<file path="src/rtl/onewire_pkg.sv">
// rtl/onewire_pkg.sv - shared state encoding, error codes and 1-Wire command bytes
package onewire_pkg;

  typedef enum logic [2:0] {
    ST_IDLE = 3'd0,
    ST_RST  = 3'd1,
    ST_SKIP = 3'd2,
    ST_WR   = 3'd3,
    ST_RD   = 3'd4,
    ST_FIN  = 3'd5,
    ST_ERR  = 3'd6
  } state_t;

  localparam logic [1:0] ERR_NONE        = 2'd0;
  localparam logic [1:0] ERR_NO_PRESENCE = 2'd1;
  localparam logic [1:0] ERR_TIMEOUT     = 2'd2;
  localparam logic [1:0] ERR_RD_LEN      = 2'd3;

  localparam logic [7:0] SKIP_ROM         = 8'hCC;
  localparam logic [7:0] CMD_CONVERT_T    = 8'h44;
  localparam logic [7:0] CMD_READ_SCRATCH = 8'hBE;

  localparam int TMR_W = 11;

endpackage

</file>
<file path="src/rtl/onewire_phase_timer.sv">
// rtl/onewire_phase_timer.sv - per-phase wait counter flagging the last allowed cycle
module onewire_phase_timer
  import onewire_pkg::*;
#(
  parameter int TIMEOUT_CYC = 1023
) (
  input  logic clk,
  input  logic rst_n,
  input  logic i_clear,
  input  logic i_enable,
  output logic o_expired
);

  localparam logic [TMR_W-1:0] LAST_CYC = TMR_W'(TIMEOUT_CYC - 1);

  logic [TMR_W-1:0] r_cnt;

  always_ff @(posedge clk or negedge rst_n) begin
    if (!rst_n) begin
      r_cnt <= '0;
    end else if (i_clear) begin
      r_cnt <= '0;
    end else if (i_enable) begin
      r_cnt <= r_cnt + 1'b1;
    end
  end

  // High in the TIMEOUT_CYC-th waiting cycle; a done in that same cycle still wins.
  assign o_expired = i_enable && (r_cnt == LAST_CYC);

endmodule

</file>
<file path="src/rtl/onewire_seq_ctrl.sv">
// rtl/onewire_seq_ctrl.sv - 1-Wire transaction sequencer: reset, skip ROM, command write, byte reads
module onewire_seq_ctrl
  import onewire_pkg::*;
#(
  parameter int TIMEOUT_CYC = 1023,
  parameter int MAX_RD      = 9
) (
  input  logic       clk,
  input  logic       rst_n,
  input  logic       start,
  input  logic [7:0] cmd_byte,
  input  logic [3:0] rd_len,
  output logic       busy,
  output logic       done,
  output logic [1:0] error,
  output logic [7:0] rx_data,
  output logic       rx_valid,
  output logic       en_reset_pulse,
  input  logic       done_reset_pulse,
  input  logic       presence,
  output logic       en_skip_cmd_sender,
  input  logic       done_skip_cmd_sending,
  output logic       en_byte_write,
  output logic [7:0] wr_byte,
  input  logic       done_byte_write,
  output logic       en_byte_read,
  input  logic       done_byte_read,
  input  logic [7:0] rd_byte
);

  state_t     r_state;
  state_t     w_next;
  logic [7:0] r_cmd;
  logic [3:0] r_len;
  logic [3:0] r_cnt;
  logic       r_rd_gap;
  logic [1:0] r_error;
  logic [7:0] r_rx_data;
  logic       r_rx_valid;

  logic       w_expired;
  logic       w_tmr_clear;
  logic       w_tmr_en;
  logic       w_len_bad;
  logic       w_accept;
  logic       w_rd_done;
  logic       w_last;
  logic       w_err_load;
  logic [1:0] w_err_code;

  assign w_len_bad = (rd_len > 4'(MAX_RD));
  assign w_accept  = (r_state == ST_IDLE) && start;
  assign w_rd_done = (r_state == ST_RD) && !r_rd_gap && done_byte_read;
  assign w_last    = (r_cnt == (r_len - 4'd1));

  always_ff @(posedge clk or negedge rst_n) begin
    if (!rst_n) begin
      r_state <= ST_IDLE;
    end else begin
      r_state <= w_next;
    end
  end

  always_comb begin
    w_next     = r_state;
    w_err_load = 1'b0;
    w_err_code = ERR_NONE;
    case (r_state)
      ST_IDLE: begin
        if (start) begin
          w_err_load = 1'b1;
          if (w_len_bad) begin
            w_next     = ST_ERR;
            w_err_code = ERR_RD_LEN;
          end else begin
            w_next = ST_RST;
          end
        end
      end
      ST_RST: begin
        if (done_reset_pulse) begin
          if (presence) begin
            w_next = ST_SKIP;
          end else begin
            w_next     = ST_ERR;
            w_err_load = 1'b1;
            w_err_code = ERR_NO_PRESENCE;
          end
        end else if (w_expired) begin
          w_next     = ST_ERR;
          w_err_load = 1'b1;
          w_err_code = ERR_TIMEOUT;
        end
      end
      ST_SKIP: begin
        if (done_skip_cmd_sending) begin
          w_next = ST_WR;
        end else if (w_expired) begin
          w_next     = ST_ERR;
          w_err_load = 1'b1;
          w_err_code = ERR_TIMEOUT;
        end
      end
      ST_WR: begin
        if (done_byte_write) begin
          w_next = (r_len != 4'd0) ? ST_RD : ST_FIN;
        end else if (w_expired) begin
          w_next     = ST_ERR;
          w_err_load = 1'b1;
          w_err_code = ERR_TIMEOUT;
        end
      end
      ST_RD: begin
        // During the one-cycle gap between bytes the reader is idle and its done is ignored.
        if (!r_rd_gap) begin
          if (done_byte_read) begin
            w_next = w_last ? ST_FIN : ST_RD;
          end else if (w_expired) begin
            w_next     = ST_ERR;
            w_err_load = 1'b1;
            w_err_code = ERR_TIMEOUT;
          end
        end
      end
      ST_FIN:  w_next = ST_IDLE;
      ST_ERR:  w_next = ST_IDLE;
      default: w_next = ST_IDLE;
    endcase
  end

  always_comb begin
    en_reset_pulse     = (r_state == ST_RST);
    en_skip_cmd_sender = (r_state == ST_SKIP);
    en_byte_write      = (r_state == ST_WR);
    en_byte_read       = (r_state == ST_RD) && !r_rd_gap;
    busy               = (r_state == ST_RST) || (r_state == ST_SKIP) ||
                         (r_state == ST_WR)  || (r_state == ST_RD);
    done               = (r_state == ST_FIN);
    error              = r_error;
    rx_data            = r_rx_data;
    rx_valid           = r_rx_valid;
    wr_byte            = r_cmd;
  end

  always_ff @(posedge clk or negedge rst_n) begin
    if (!rst_n) begin
      r_cmd      <= 8'h00;
      r_len      <= 4'd0;
      r_cnt      <= 4'd0;
      r_rd_gap   <= 1'b0;
      r_error    <= ERR_NONE;
      r_rx_data  <= 8'h00;
      r_rx_valid <= 1'b0;
    end else begin
      r_rx_valid <= w_rd_done;
      r_rd_gap   <= w_rd_done && !w_last;
      if (w_rd_done) begin
        r_rx_data <= rd_byte;
        r_cnt     <= r_cnt + 4'd1;
      end
      if (w_accept && !w_len_bad) begin
        r_cmd <= cmd_byte;
        r_len <= rd_len;
        r_cnt <= 4'd0;
      end
      if (w_err_load) begin
        r_error <= w_err_code;
      end
    end
  end

  // Restart the wait on every state change and for each new byte of a read burst.
  assign w_tmr_clear = (w_next != r_state) || w_rd_done || r_rd_gap;
  assign w_tmr_en    = en_reset_pulse || en_skip_cmd_sender || en_byte_write || en_byte_read;

  onewire_phase_timer #(
    .TIMEOUT_CYC(TIMEOUT_CYC)
  ) u_phase_timer (
    .clk      (clk),
    .rst_n    (rst_n),
    .i_clear  (w_tmr_clear),
    .i_enable (w_tmr_en),
    .o_expired(w_expired)
  );

endmodule

</file>
<file path="config.mk">
export PLATFORM = ihp-sg13g2
export DESIGN_NAME = onewire_seq_ctrl
export DESIGN_NICKNAME = d
export VERILOG_FILES = /design/src/rtl/onewire_pkg.sv /design/src/rtl/onewire_phase_timer.sv /design/src/rtl/onewire_seq_ctrl.sv
export SDC_FILE = /design/constraint.sdc
export NUM_CORES = 1
export LEC_CHECK = 0
export ABC_CLOCK_PERIOD_IN_PS = 3160
export BUFFER_PORTS_ARGS = -buffer_cell sg13g2_buf_2
export CAP_MARGIN = 30
export CORE_ASPECT_RATIO = 1.25
export CORE_MARGIN = 25
export CORE_UTILIZATION = 35
export CTS_CLUSTER_SIZE = 6
export DETAILED_ROUTE_END_ITERATION = 7
export SLEW_MARGIN = 25
export SYNTH_ARGS = -nofsm -noshare
export SYNTH_HDL_FRONTEND = slang
export SYNTH_HIERARCHICAL = 1
export SYNTH_SLANG_ARGS = --single-unit
</file>
<file path="constraint.sdc">
create_clock -name clk -period 3.16 [get_ports clk]
set_input_delay 0.316 -clock clk [delete_from_list [all_inputs] [get_ports clk]]
set_output_delay 0.316 -clock clk [all_outputs]
set_load 0.02 [all_outputs]
</file>
; ---- Word-level counts from Yosys, hierarchy flattened
; Cells that the tools add are included.
[word_totals]
reg_bits = 42
in_bits = 28
[op_classes]
reduce_logical = 19
n_mux = 35
add_sub_neg = 3
n_lt_le_gt_ge = 1
eq_ne = 8
[op_table]
columns = cell, n
row1 = 2-to-1 mux 3 bit, 9
row2 = 2-to-1 mux 11 bit, 2
row3 = 2-to-1 mux 2 bit, 8
row4 = one-hot mux 3 bit (5 select lines), 1
row5 = adder 11 x 1 -> 11 bit (second input constant), 1
row6 = equality test 11 x 10 -> 1 bit (second input constant), 1
row7 = 2-to-1 mux 1 bit, 11
row8 = one-hot mux 2 bit (5 select lines), 1
row9 = 2-to-1 mux 4 bit, 2
row10 = equality test 3 x 2 -> 1 bit (second input constant), 2
row11 = equality test 3 bit (second input constant), 2
row12 = logical AND 1 bit, 6
row13 = logical OR 1 bit, 6
row14 = one-hot mux 1 bit (5 select lines), 1
row15 = adder 4 x 1 -> 4 bit (second input constant), 1
row16 = equality test 4 bit, 1
row17 = greater-than comparator 4 bit (second input constant), 1
row18 = nonzero test 2 bit, 2
row19 = nonzero test 4 bit, 1
row20 = subtractor 4 x 1 -> 4 bit (second input constant), 1
row21 = equality test 3 x 1 -> 1 bit (second input constant), 1
row22 = logical NOT 1 bit, 3
row23 = logical NOT 3 bit, 1
row24 = inequality test 3 bit, 1

; ---- Depth between registers and ports, before layout
; Gate-level depths: netlist (run 1).
[depth]
depth_word = 13
depth_mapped = 14
depth_no_buf = 14

; ---- By module
; Netlist (run 1), hierarchy kept.
[modules_own_cells]
columns = mod, cells_each, area_each_um2, instances
row1 = onewire_seq_ctrl, 147, 2825.0, 1
row2 = onewire_phase_timer, 62, 1052.4, 1

; ---- Least setup slack after synthesis (run 1)
; No wires, ideal clock.
[synth_timing]
kind = register -> register
startpoint = reg r_state[0]
endpoint = reg u_phase_timer.r_cnt[6]
required_time_ns = 3.038
period_less_slack_ns = 2.231
n_path_buf = 0
setup_slack_ns = 0.929
arrival_ns = 2.109
path_stages_with_launch = 15
cell_sequence = dfrbpq_1 > nor2_2 > nand3b_1 > o21ai_1 > nand4_1 > nor4_1 > nor2_1 > nor2_1 > a21oi_1 > o21ai_1 > o21ai_1 > a22oi_1 > o21ai_1 > nor4_1 > mux2_1
[synth_via]
elab_chain_cells = 13
word_cells_on_any_way = 24
cone_classes = eq/ne: 5 / mux: 9 / reduce/logical: 10
[synth_lines]
columns = element, line
row1 = start: declaration, onewire_seq_ctrl.sv:31  ; state_t r_state;
row2 = start signal: assignment, onewire_seq_ctrl.sv:60  ; r_state <= w_next;
row3 = equality test 3 x 1 -> 1 bit or equality test 3 x 2 -> 1 bit (tied branches), "onewire_seq_ctrl.sv:132, onewire_seq_ctrl.sv:133"
row4 = logical OR 1 bit (2 in series), onewire_seq_ctrl.sv:174  ; assign w_tmr_en = en_reset_pulse || en_skip_cmd_sender || en_byte_write || en_byte_read;
row5 = logical OR 1 bit *, onewire_seq_ctrl.sv:174
row6 = named net w_tmr_en, onewire_seq_ctrl.sv:43  ; logic w_tmr_en;
row7 = logical AND 1 bit *, onewire_phase_timer.sv:29  ; assign o_expired = i_enable && (r_cnt == LAST_CYC);
row8 = named net w_expired, onewire_seq_ctrl.sv:41  ; logic w_expired;
row9 = 2-to-1 mux 3 bit *, --
row10 = 2-to-1 mux 3 bit, onewire_seq_ctrl.sv:116  ; if (done_byte_read) begin
row11 = 2-to-1 mux 3 bit, onewire_seq_ctrl.sv:115  ; if (!r_rd_gap) begin
row12 = one-hot mux 3 bit (5 select lines) *, onewire_seq_ctrl.sv:68  ; case (r_state)
row13 = named net w_next[1], onewire_seq_ctrl.sv:32  ; state_t w_next;
row14 = inequality test 3 bit *, onewire_seq_ctrl.sv:173  ; assign w_tmr_clear = (w_next != r_state) || w_rd_done || r_rd_gap;
row15 = logical OR 1 bit * (2 in series), onewire_seq_ctrl.sv:173
row16 = named net w_tmr_clear, onewire_seq_ctrl.sv:42  ; logic w_tmr_clear;
row17 = 2-to-1 mux 11 bit or nonzero test 2 bit (tied branches), --
row18 = end signal: assignment, onewire_phase_timer.sv:24  ; r_cnt <= r_cnt + 1'b1;
row19 = end: declaration, onewire_phase_timer.sv:16  ; logic [TMR_W-1:0] r_cnt;
; Mark *: on every way through the listed nets, which the timed path passes. The rest lies on a longest branch.
; A chain may end at the register's enable or synchronous reset.

; ---- Worst setup path in the final report (run 1)
[layout_timing]
startpoint = reg r_state[0]
endpoint = reg u_phase_timer.r_cnt[8]
; The elaborated chain is that of the path after synthesis.

==> results of run 1 <==
-- routing by layer --
metal | vias to the layer above | GRT usage [%] | wire length [um] | part of all wire, %
Metal5 | - | 0 | 0 | 0
Metal4 | 0 | 0 | 70 | 0.94
Metal2 | 747 | 10.9 | 4010 | 54
Metal1 | 900 | - | - | -
Metal3 | 26 | 7.13 | 3370 | 45
-- state kept, by name, indices dropped and copies added (netlist names) --
signal	flops
r_state	3
r_len	4
r_rd_gap	1
rx_valid	1
rx_data	8
u_phase_timer/r_cnt	11
wr_byte	8
r_cnt	4
error	2
-- where the power goes --
group	switching [uW]	internal, uW
combinational	335	277
clock	121	110
sequential	86.5	964
total	543	1350
-- kinds of logic after synthesis --
group	after synthesis
AOI/OAI and AO/OA	25
buffers and inverters	18
DFF	42
muxes	23
xor gates and xnor gates	13
and+or+nand+nor	88
-- how the worst max path moves through the flow --
| stage | startpoint | end | slack [ps] | cells after the start |
|---|---|---|---|---|
| final | r_state[0] | u_phase_timer/r_cnt[8] | 540 | 15 |
| after global routing | r_state[0] | u_phase_timer/r_cnt[6] | 270 | 15 |
| after CTS | r_state[0] | u_phase_timer/r_cnt[8] | 570 | 15 |
| after detailed placement | r_state[0] | u_phase_timer/r_cnt[8] | 540 | 15 |
| after global placement | r_state[0] | u_phase_timer/r_cnt[6] | 760 | 15 |
| after floorplan | r_state[0] | u_phase_timer/r_cnt[6] | 930 | 14 |
-- placed cells by master, fill, tap and decap left out, drive strengths merged, types with 4 or more instances in the layout --
cell type,n
o21ai,14
nand3b,6
a21oi,9
nor4,4
nor2,25
inv,18
nor2b,11
dfrbpq,42
nand2,11
nor3,4
xnor2,7
nand4,8
buf,72
nand3,5
xor2,6
mux2,23
-- stage by stage --
stage	util, %	hold WS (ps)	cell area [sq um]	total power, uW
after floorplan	-	290	3880	1460
after global placement	40.9	285	4340	1670
after detailed placement	40.9	289	4340	1680
after CTS	42.5	261	4510	1910
after global routing	42.5	244	4510	2010
final	42.5	275	4510	1890
-- critical path: stages (launching register included) --
cell and delay [ps]:
dfrbpq_1 240, nor2_2 140, nand3b_1 180, o21ai_1 180, nand4_1 170, nor4_1 410
nor2_1 130, nor2_1 70, a21oi_1 40, o21ai_1 170, o21ai_1 120, a22oi_1 120
buf_1 170, buf_1 190, nor2_1 60, mux2_1 110
-- cell type report --
| cell class | instances | area share [%] |
|---|---|---|
| repair buffers | 63 | 12.2 |
| clock inverters | 6 | 0.725 |
| multi-input cells | 149 | 37.0 |
| flip-flops and latches | 42 | 45.7 |
| inverters | 12 | 1.49 |
| clock buffers | 9 | 2.90 |
==> metrics, run 1 <==
outcome complete, no violations; Fmax 382 MHz; DR vias 1,673; RSZ-0062 raised after global routing false; register area 2060 sq um; Cell Pwr Density 420 nW/um^2; n_taps 0; Synth area leaders dfrbpq_1 (53%), mux2_1 (11%), nor2_1 (4.3%), o21ai_1 (3.3%), xnor2_1 (2.6%); CP Capture Type register; sequential fraction of the synthesis area 53.1%; Pleak 0.401 uW; grt total ovfl 0; clock-pin slew of the registers on the worst-case setup and hold paths 50 ps; crit path time final 2620 ps; WL per Instance 26.5 um; max-fanout violation count 0; detail-routed via count per cell 5.95; CTS H-tree depth 3; Synth Flop Type dfrbpq_1; port bufs 52; Die W 144 um; post-synthesis cell type count 34; Hold Startpoint cmd_byte[4]; Clock Skew 4.78 ps; main combinational cell family by area after synthesis simple AND/OR/NAND/NOR gates; Longest Clk Path Bufs 2; hold path depth 2; Layout Cells excl Fill 281; commonest cells in the synthesized netlist dfrbpq_1 (42), mux2_1 (23), nor2_1 (23); Worst Path Required 3280 ps; overall die height 168 um; DR pass1 iterations 4; FF-to-FF setup slack 540 ps; fin nets 305; area occupied by multi-input gates 1670 sq um; multiplexer share of the synthesized area 10.8%; setup_tns 0 ps; root buf cell buf_4; simple-gate share of the synthesized area 21.3%; Relative slew margins 79.9%; measured slew at the worst slew-check pin 504 ps; xor and xnor fraction of the mapped netlist area 4.87%; # Max-Cap Violations 0; post-route clock period utilization 82.8%; Slew Viols, Final 0; hold path endpoint wr_byte[4]; reg2reg end u_phase_timer/r_cnt[8]; initial antenna violation count 0; fillers 658; reg2reg start r_state[0]; Die ar. 24,200 sq um; CP Class register to register; worst skew pair latency 230 ps; reg2reg path depth 15; Compound-Gate Fraction of Synth Area 6.04%; most frequent cell after synthesis dfrbpq_1; setup ws final 544 ps; # rows 30; ANT nets after route 0; Gate Count Post-Synth 209; initial DRC count 88; maximum VDD drop 3360 uV; Setup Buffers After CTS 0; CTS Buf Count 9; leading area contributor after synthesis dfrbpq_1; Post-Syn Area per Cell 18.6 sq um; detailed placement HPWL 5.95 mm; Post-Syn Nets 237; total clock sinks 42; Yosys reg bits 42; drc violations 0; worst slack at placement 543 ps; Cells after DPL 266; Max FO, Critical Path 8; synthesized area 3880 sq um; Layout area overhead 16.2%; ANT cells 0; number of synthesis warnings 4; initial core utilization 36.5%; share of cells above drive strength 1 24.2%; total track usage 4.40%; Critical Path Start Type register; TritonCTS clock tree built; cts repair resizes 0; share of Yosys cell area claimed by the top area cell type 53.1%; IO Pins 53; GPL Wtd Cong 0.536; Worst EP arrival 2730 ps; CTS hold repair buffers 0; worst min path class primary input to register; Core Region 10,600 sq um; final setup vio count 0; largest net degree at the start of global routing 9; vias in the first global route 1,826; Hold Vio Cnt, Final 0; final WL 7.45 mm; global-route wire length before repair 11.8 mm
(Power assumes the default switching activity.)
==> inputs of run 2 (changes only) <==
ABC_CLOCK_PERIOD_IN_PS = 2600   (was 3160)
clock period = 2.6 ns   (was 3.16 ns; I/O delays follow)
==> run 2 against run 1 <==
Net effect:
- via count grew 5.2%
- combinational power grew 24%
- setup slack lost 290 ps
- clock power grew 25%
- power grew 23%
- critical endpoint is now u_phase_timer/r_cnt[6]
- highest routed layer unchanged
- sequential power grew 22%
- worst hold slack lost 66 ps
- largest cell class unchanged
==> metrics, run 2 (synthesis results as in run 1) <==
outcome complete, no violations; max-fanout violation count 0 (unchanged); total track usage 4.62% (+0.22 points); Worst Path Buf+Inv 0 (-2); commonest non-fill, non-tap cell in the layout buf_2; overall die height 168 um (unchanged); Layout Cells excl Fill 284 (+1.1%); vias in the first global route 1,852 (+1.4%); worst min path class primary input to register; post-route clock period utilization 90.3% (+7.5 points); max reg flops 11 (unchanged); n_taps 0 (unchanged); Die W 144 um (unchanged); clock-pin slew of the registers on the worst-case setup and hold paths 50 ps (about the same); FF-to-FF setup slack 250 ps (-290 ps); Top delay family on crit path simple AND/OR/NAND/NOR gates; DR vias 1,760 (+5.2%); ANT nets after route 0 (unchanged); Die ar. 24,200 sq um (unchanged); global-route wire length before repair 12.4 mm (+4.9%); CP Capture Type register; Crit path largest cell delay 250 ps (-160 ps); Max FO, Critical Path 8 (unchanged); CP Cell Sequence nor2_2 -> nand3b_1 -> o21ai_1 -> nand4_1 -> nor4_2 -> nor2_1 -> nor2_1 -> a21oi_1 -> o21ai_1 -> o21ai_1 -> a22oi_1 -> o21ai_1 -> nor4_1 -> mux2_1; fillers 652 (-0.91%); CTS H-tree depth 3 (unchanged); Longest Clk Path Bufs 2 (unchanged); CP Class register to register; ANT cells 0 (unchanged); detail-routed via count per cell 6.20 (+4.1%); fin nets 308 (+0.98%); RSZ-0062 raised after global routing false; drc violations 0 (unchanged); Relative slew margins 82.3% (+2.4 points); initial DRC count 164 (+86%); critical path's most frequent cell o21ai_1; Clock Skew 10.1 ps (+5.31 ps); worst skew pair latency 240 ps (about the same); crit path time final 2350 ps (-268 ps); Metal2 wire length 4.11 mm (+2.5%); Worst path slowest cell dfrbpq_1; IO Pins 53 (unchanged); setup_tns 0 ps (unchanged); # Max-Cap Violations 0 (unchanged); initial antenna violation count 0 (unchanged); DR pass1 iterations 4 (unchanged); initial core utilization 36.5% (unchanged); Cells after DPL 269 (+1.1%); grt total ovfl 0 (unchanged); Worst EP arrival 2470 ps (-260 ps); Reg with most FFs u_phase_timer/r_cnt; Fmax 426 MHz (+11%); Critical Path Start Type register; most frequent cells in the layout buf_2 (52), dfrbpq_1 (42), nor2_1 (23), mux2_1 (23), inv_1 (17); Core Region 10,600 sq um (unchanged); Cell Pwr Density 512 nW/um^2 (+22%); CTS Buf Count 9 (unchanged); Hold Vio Cnt, Final 0 (unchanged); WL per Instance 27.8 um (+4.9%); TritonCTS clock tree built; port bufs 52 (unchanged); DR WL Metal4 333 um (+380%); # rows 30 (unchanged); share of cells above drive strength 1 24.3% (+0.096 points); Pleak 0.400 uW (-0.19%); measured slew at the worst slew-check pin 444 ps (-59.7 ps); Slew Viols, Final 0 (unchanged); Layout area overhead 17.1%; total clock sinks 42 (unchanged); final setup vio count 0 (unchanged); DR WL Metal3 3.45 mm (+2.6%); largest net degree at the start of global routing 9 (unchanged); maximum VDD drop 4220 uV (+26%); detailed placement HPWL 6.11 mm (+2.7%); Top Layer Used Metal4; final WL 7.90 mm (+6.0%); GPL Wtd Cong 0.534 (-0.54%); Worst Path Required 2720 ps (-560 ps); root buf cell buf_4
run 2: cell types whose count changed in the layout (fill, tap and decap cells not counted), sizes merged:
cell,change
buf,+3
run 2: layout make-up:
cell class	instances	area (sq um)	share of cell area [%]
Timing Repair Buffer	66	573	12.6
Inverter	12	67.1	1.48
Clock buffer	9	131	2.88
Multi-Input combinational cell	149	1680	37.0
Clock inverter	6	32.7	0.719
Sequential cell	42	2060	45.3
run 2: timing repair:
action	in CTS	in global routing
setup endpoints to repair	0	6
hold buffers	0	0
setup buffers	0	0
gates resized for setup	0	1
run 2: final timing paths:
path / to / cells past startpoint / from
worst max-delay path: u_phase_timer/r_cnt[6] / 14 / r_state[0]
worst min-delay path: r_len[3] / 3 / rd_len[3]
worst max register to register: u_phase_timer/r_cnt[6] / 14 / r_state[0]
worst min register to register: error[0] / 2 / error[0]
max in group asynchronous: r_len[2] / 4 / rst_n
min in group asynchronous: u_phase_timer/r_cnt[8] / 1 / rst_n
run 2: layer usage:
layer / GRT usage, % / up-vias
Metal2: 11.8 / 799
Metal5: 0 / -
Metal3: 7.06 / 56
Metal1: - / 905
Metal4: 0.206 / 0
run 2: power by group:
part | internal, uW | total [uW] | switching [uW]
clock network | 134 | 289 | 154
registers | 1170 | 1280 | 109
logic | 340 | 756 | 416
total | 1640 | 2320 | 679
run 2: metrics by stage:
| step | util [%] | cell area, sq um | worst slack [ps] | hold slack, ps | total power (uW) |
|---|---|---|---|---|---|
| 2_1_floorplan | - | 3880 | 369 | 290 | 1770 |
| 4_1_cts | 42.7 | 4530 | 184 | 201 | 2340 |
| 6_report | 42.8 | 4540 | 251 | 209 | 2320 |
| 5_1_grt | 42.8 | 4540 | 8.85 | 198 | 2460 |
| 3_3_place_gp | 41.1 | 4370 | 324 | 289 | 2030 |
| 3_5_place_dp | 41.1 | 4370 | 208 | 288 | 2050 |
run 2: worst register-to-register path, stage delays in order, from the launching register on:
cell and delay (ps):
dfrbpq_1 250, nor2_2 150, nand3b_1 180, o21ai_1 90
nand4_1 150, nor4_2 190, nor2_1 80, nor2_1 60
a21oi_1 40, o21ai_1 170, o21ai_1 120, a22oi_1 200
o21ai_1 140, nor4_1 190, mux2_1 200
==> inputs of run 3 (changes only) <==
--- a/config.mk
+++ b/config.mk
@@ -12,9 +12,8 @@
 export CORE_MARGIN = 25
 export CORE_UTILIZATION = 35
-export CTS_CLUSTER_SIZE = 6
+export CTS_CLUSTER_SIZE = 4
 export DETAILED_ROUTE_END_ITERATION = 7
 export SLEW_MARGIN = 25
 export SYNTH_ARGS = -nofsm -noshare
 export SYNTH_HDL_FRONTEND = slang
-export SYNTH_HIERARCHICAL = 1
 export SYNTH_SLANG_ARGS = --single-unit
==> constraint.sdc (replaced) <==
create_clock -name clk -period 2.6 [get_ports clk]
set_input_delay 0.26 -clock clk [delete_from_list [all_inputs] [get_ports clk]]
set_output_delay 0.26 -clock clk [all_outputs]
set_load 0.005 [all_outputs]
==> run 3 against run 2 <==
Net effect:
- clock power shrank 2%
- non-clock buffer count decreased by 1
- first-iteration DRC count is 62% lower
- global-route usage decreased by 0.36 points
- synthesized cell count grew 3.8%
- sequential power about the same
- sequential share of layout area is 0.68 points lower
- critical path type unchanged
- largest cell class unchanged
==> metrics, run 3 <==
outcome complete, no violations; # rows 31 (+3.3%); most frequent cell after synthesis dfrbpq_1; DR vias 1,745 (-0.85%); initial core utilization 35.8% (-0.75 points); final setup vio count 0 (unchanged); RSZ-0062 raised after global routing false; commonest cells in the synthesized netlist dfrbpq_1 (42), mux2_1 (20), nor2_1 (17); Yosys reg bits 42 (unchanged); detail-routed via count per cell 6.06 (-2.2%); Slew Viols, Final 0 (unchanged); fillers 686 (+5.2%); post-route clock period utilization 60.4% (-30 points); overall die height 169 um (+0.78%); WL per Instance 26.5 um (-4.5%); Pleak 0.425 uW (+6.0%); Synth area leaders dfrbpq_1 (52%), mux2_1 (9.2%), a221oi_1 (5.5%), nor2_1 (3.1%), or3_1 (2.9%); CTS Buf Count 9 (unchanged); post-synthesis cell type count 29 (-15%); reg2reg end u_phase_timer.r_cnt[6]; port bufs 52 (unchanged); Post-Syn Area per Cell 18.3 sq um (-1.5%); synthesized area 3960 sq um (+2.2%); cts repair resizes 0 (unchanged); global-route wire length before repair 11.7 mm (-5.5%); Critical Path Start Type register; Relative slew margins 84.3% (+2.0 points); max-fanout violation count 0 (unchanged); measured slew at the worst slew-check pin 394 ps (-50.1 ps); Clock Skew 6.47 ps (-3.61 ps); Cells after DPL 273 (+1.5%); CTS H-tree depth 3 (unchanged); drc violations 0 (unchanged); Layout Cells excl Fill 288 (+1.4%); crit path time final 1570 ps (-779 ps); ANT nets after route 0 (unchanged); n_taps 0 (unchanged); worst slack at placement 1080 ps (+869 ps); CP Capture Type register; Worst Hold Margin 219 ps (+9.62 ps); Cell Pwr Density 485 nW/um^2 (-5.3%); initial DRC count 62 (-62%); sequential fraction of the synthesis area 51.9% (-1.2 points); number of synthesis warnings 1 (-3); Core Region 11,100 sq um (+4.4%); fin nets 312 (+1.3%); Gate Count Post-Synth 217 (+3.8%); GPL Wtd Cong 0.527 (-1.2%); max reg flops 11 (unchanged); Hold Startpoint rd_len[3]; most frequent cells in the layout buf_2 (52), dfrbpq_1 (42), mux2_1 (20); CTS hold repair buffers 0 (unchanged); detailed placement HPWL 6.08 mm (-0.40%); initial antenna violation count 0 (unchanged); reg2reg start r_state[0]; total clock sinks 42 (unchanged); grt total ovfl 0 (unchanged); Reg with most FFs u_phase_timer.r_cnt; root buf cell buf_4; CP Class register to register; Synth Flop Type dfrbpq_1; reg2reg path depth 7 (-7); Worst EP arrival 1660 ps (-810 ps); commonest non-fill, non-tap cell in the layout buf_2; Die ar. 24,500 sq um (+1.5%); post-route core utilization 41.6% (-1.2 points); final WL 7.65 mm (-3.2%); hold path depth 3 (unchanged); worst skew pair latency 230 ps (about the same); Top Usage Layer GRT Metal2; Post-Syn Nets 245 (+3.4%); Fmax 637 MHz (+50%); share of cells above drive strength 1 23.6% (-0.68 points); largest net degree at the start of global routing 9 (unchanged); share of Yosys cell area claimed by the top area cell type 51.9% (-1.2 points); DR pass1 iterations 4 (unchanged); worst min path class primary input to register; IO Pins 53 (unchanged); Max FO, Critical Path 8 (unchanged); Global Route Metal2 Usage 11.2% (-0.55 points); total track usage 4.26% (-0.36 points); Worst Path Required 2690 ps (-30 ps); clock-pin slew of the registers on the worst-case setup and hold paths 50 ps (about the same); maximum VDD drop 6480 uV (+54%); vias in the first global route 1,771 (-4.4%); TritonCTS clock tree built; # Max-Cap Violations 0 (unchanged); Setup Buffers After CTS 0 (unchanged); Longest Clk Path Bufs 2 (unchanged); ANT cells 0 (unchanged); setup_tns 0 ps (unchanged); Die W 145 um (+0.73%); leading area contributor after synthesis dfrbpq_1; GR Util Metal4 0% (-0.21 points); hold path endpoint r_len[3]; FF-to-FF setup slack 1030 ps (+780 ps); Hold Vio Cnt, Final 0 (unchanged); Layout area overhead 16.2%; setup ws final 1030 ps (+779 ps); Metal3 Usage GRT 6.38% (-0.68 points)
==> run 3: changes by cell type in the layout (fill, tap and decap cells not counted), sizes merged, moves of 3 or more <==
| cell | change |
|---|---|
| nand2 | +4 |
| a221oi | +14 |
| nor2 | -6 |
| nand3 | +3 |
| nor3 | -3 |
| or3 | +7 |
| and2 | +3 |
| nand4 | -4 |
| nand2b | +4 |
| nor2b | -4 |
| nand3b | -6 |
==> run 3: power by group <==
part           switching (uW)  internal [uW]
sequential                105           1180
clock                     148            134
combinational             318            353
==> run 3: layout make-up <==
class                      count  area [sq um]  share of cell area, %
multi-input combinational    153          1750                   38.0
sequential                    42          2060                   44.6
clock buffer                   9           131                   2.83
clock inverter                 6          32.7                  0.709
timing repair buffer          65           566                   12.3
inverter                      13          70.8                   1.54
==> run 3: worst max-delay path by stage <==
| stage | from | to | slack [ps] | depth (start not counted) |
|---|---|---|---|---|
| floorplan | start | u_phase_timer.r_cnt[1] | 1480 | 6 |
| global route | r_state[0] | u_phase_timer.r_cnt[6] | 890 | 7 |
| detailed placement | r_state[0] | u_phase_timer.r_cnt[3] | 1080 | 7 |
| global placement | r_state[0] | u_phase_timer.r_cnt[6] | 1140 | 7 |
| finish | r_state[0] | u_phase_timer.r_cnt[6] | 1030 | 7 |
| CTS | r_state[0] | u_phase_timer.r_cnt[6] | 1050 | 7 |
==> run 3: stage by stage <==
stage	area, sq um	power, uW
3_5_place_dp	4450	1980
6_report	4610	2230
4_1_cts	4610	2260
5_1_grt	4610	2370
3_3_place_gp	4450	1970
2_1_floorplan	3960	1710
==> run 3: cell families after synthesis <==
| group | count (synthesis) | synth area share [%] |
|---|---|---|
| compound gates | 34 | 9.84 |
| buf+inv | 22 | 3.94 |
| mux | 21 | 9.66 |
| xor+xnor | 11 | 4.03 |
| flops | 42 | 51.9 |
| simple gates | 87 | 20.6 |
==> run 3: layer usage <==
metal	vias to the layer above	wire length (um)
Metal1	941	-
Metal2	773	4370
Metal3	31	3100
Metal4	0	175
Metal5	-	0
==> run 3: worst max-delay path, cell delays in order, from the launching register on <==
cell and delay, ps:
dfrbpq_1 230, buf_1 150, nand2b_1 120, nor4_1 340, nor4_1 140, o21ai_1 110, buf_1 220, a221oi_1 130
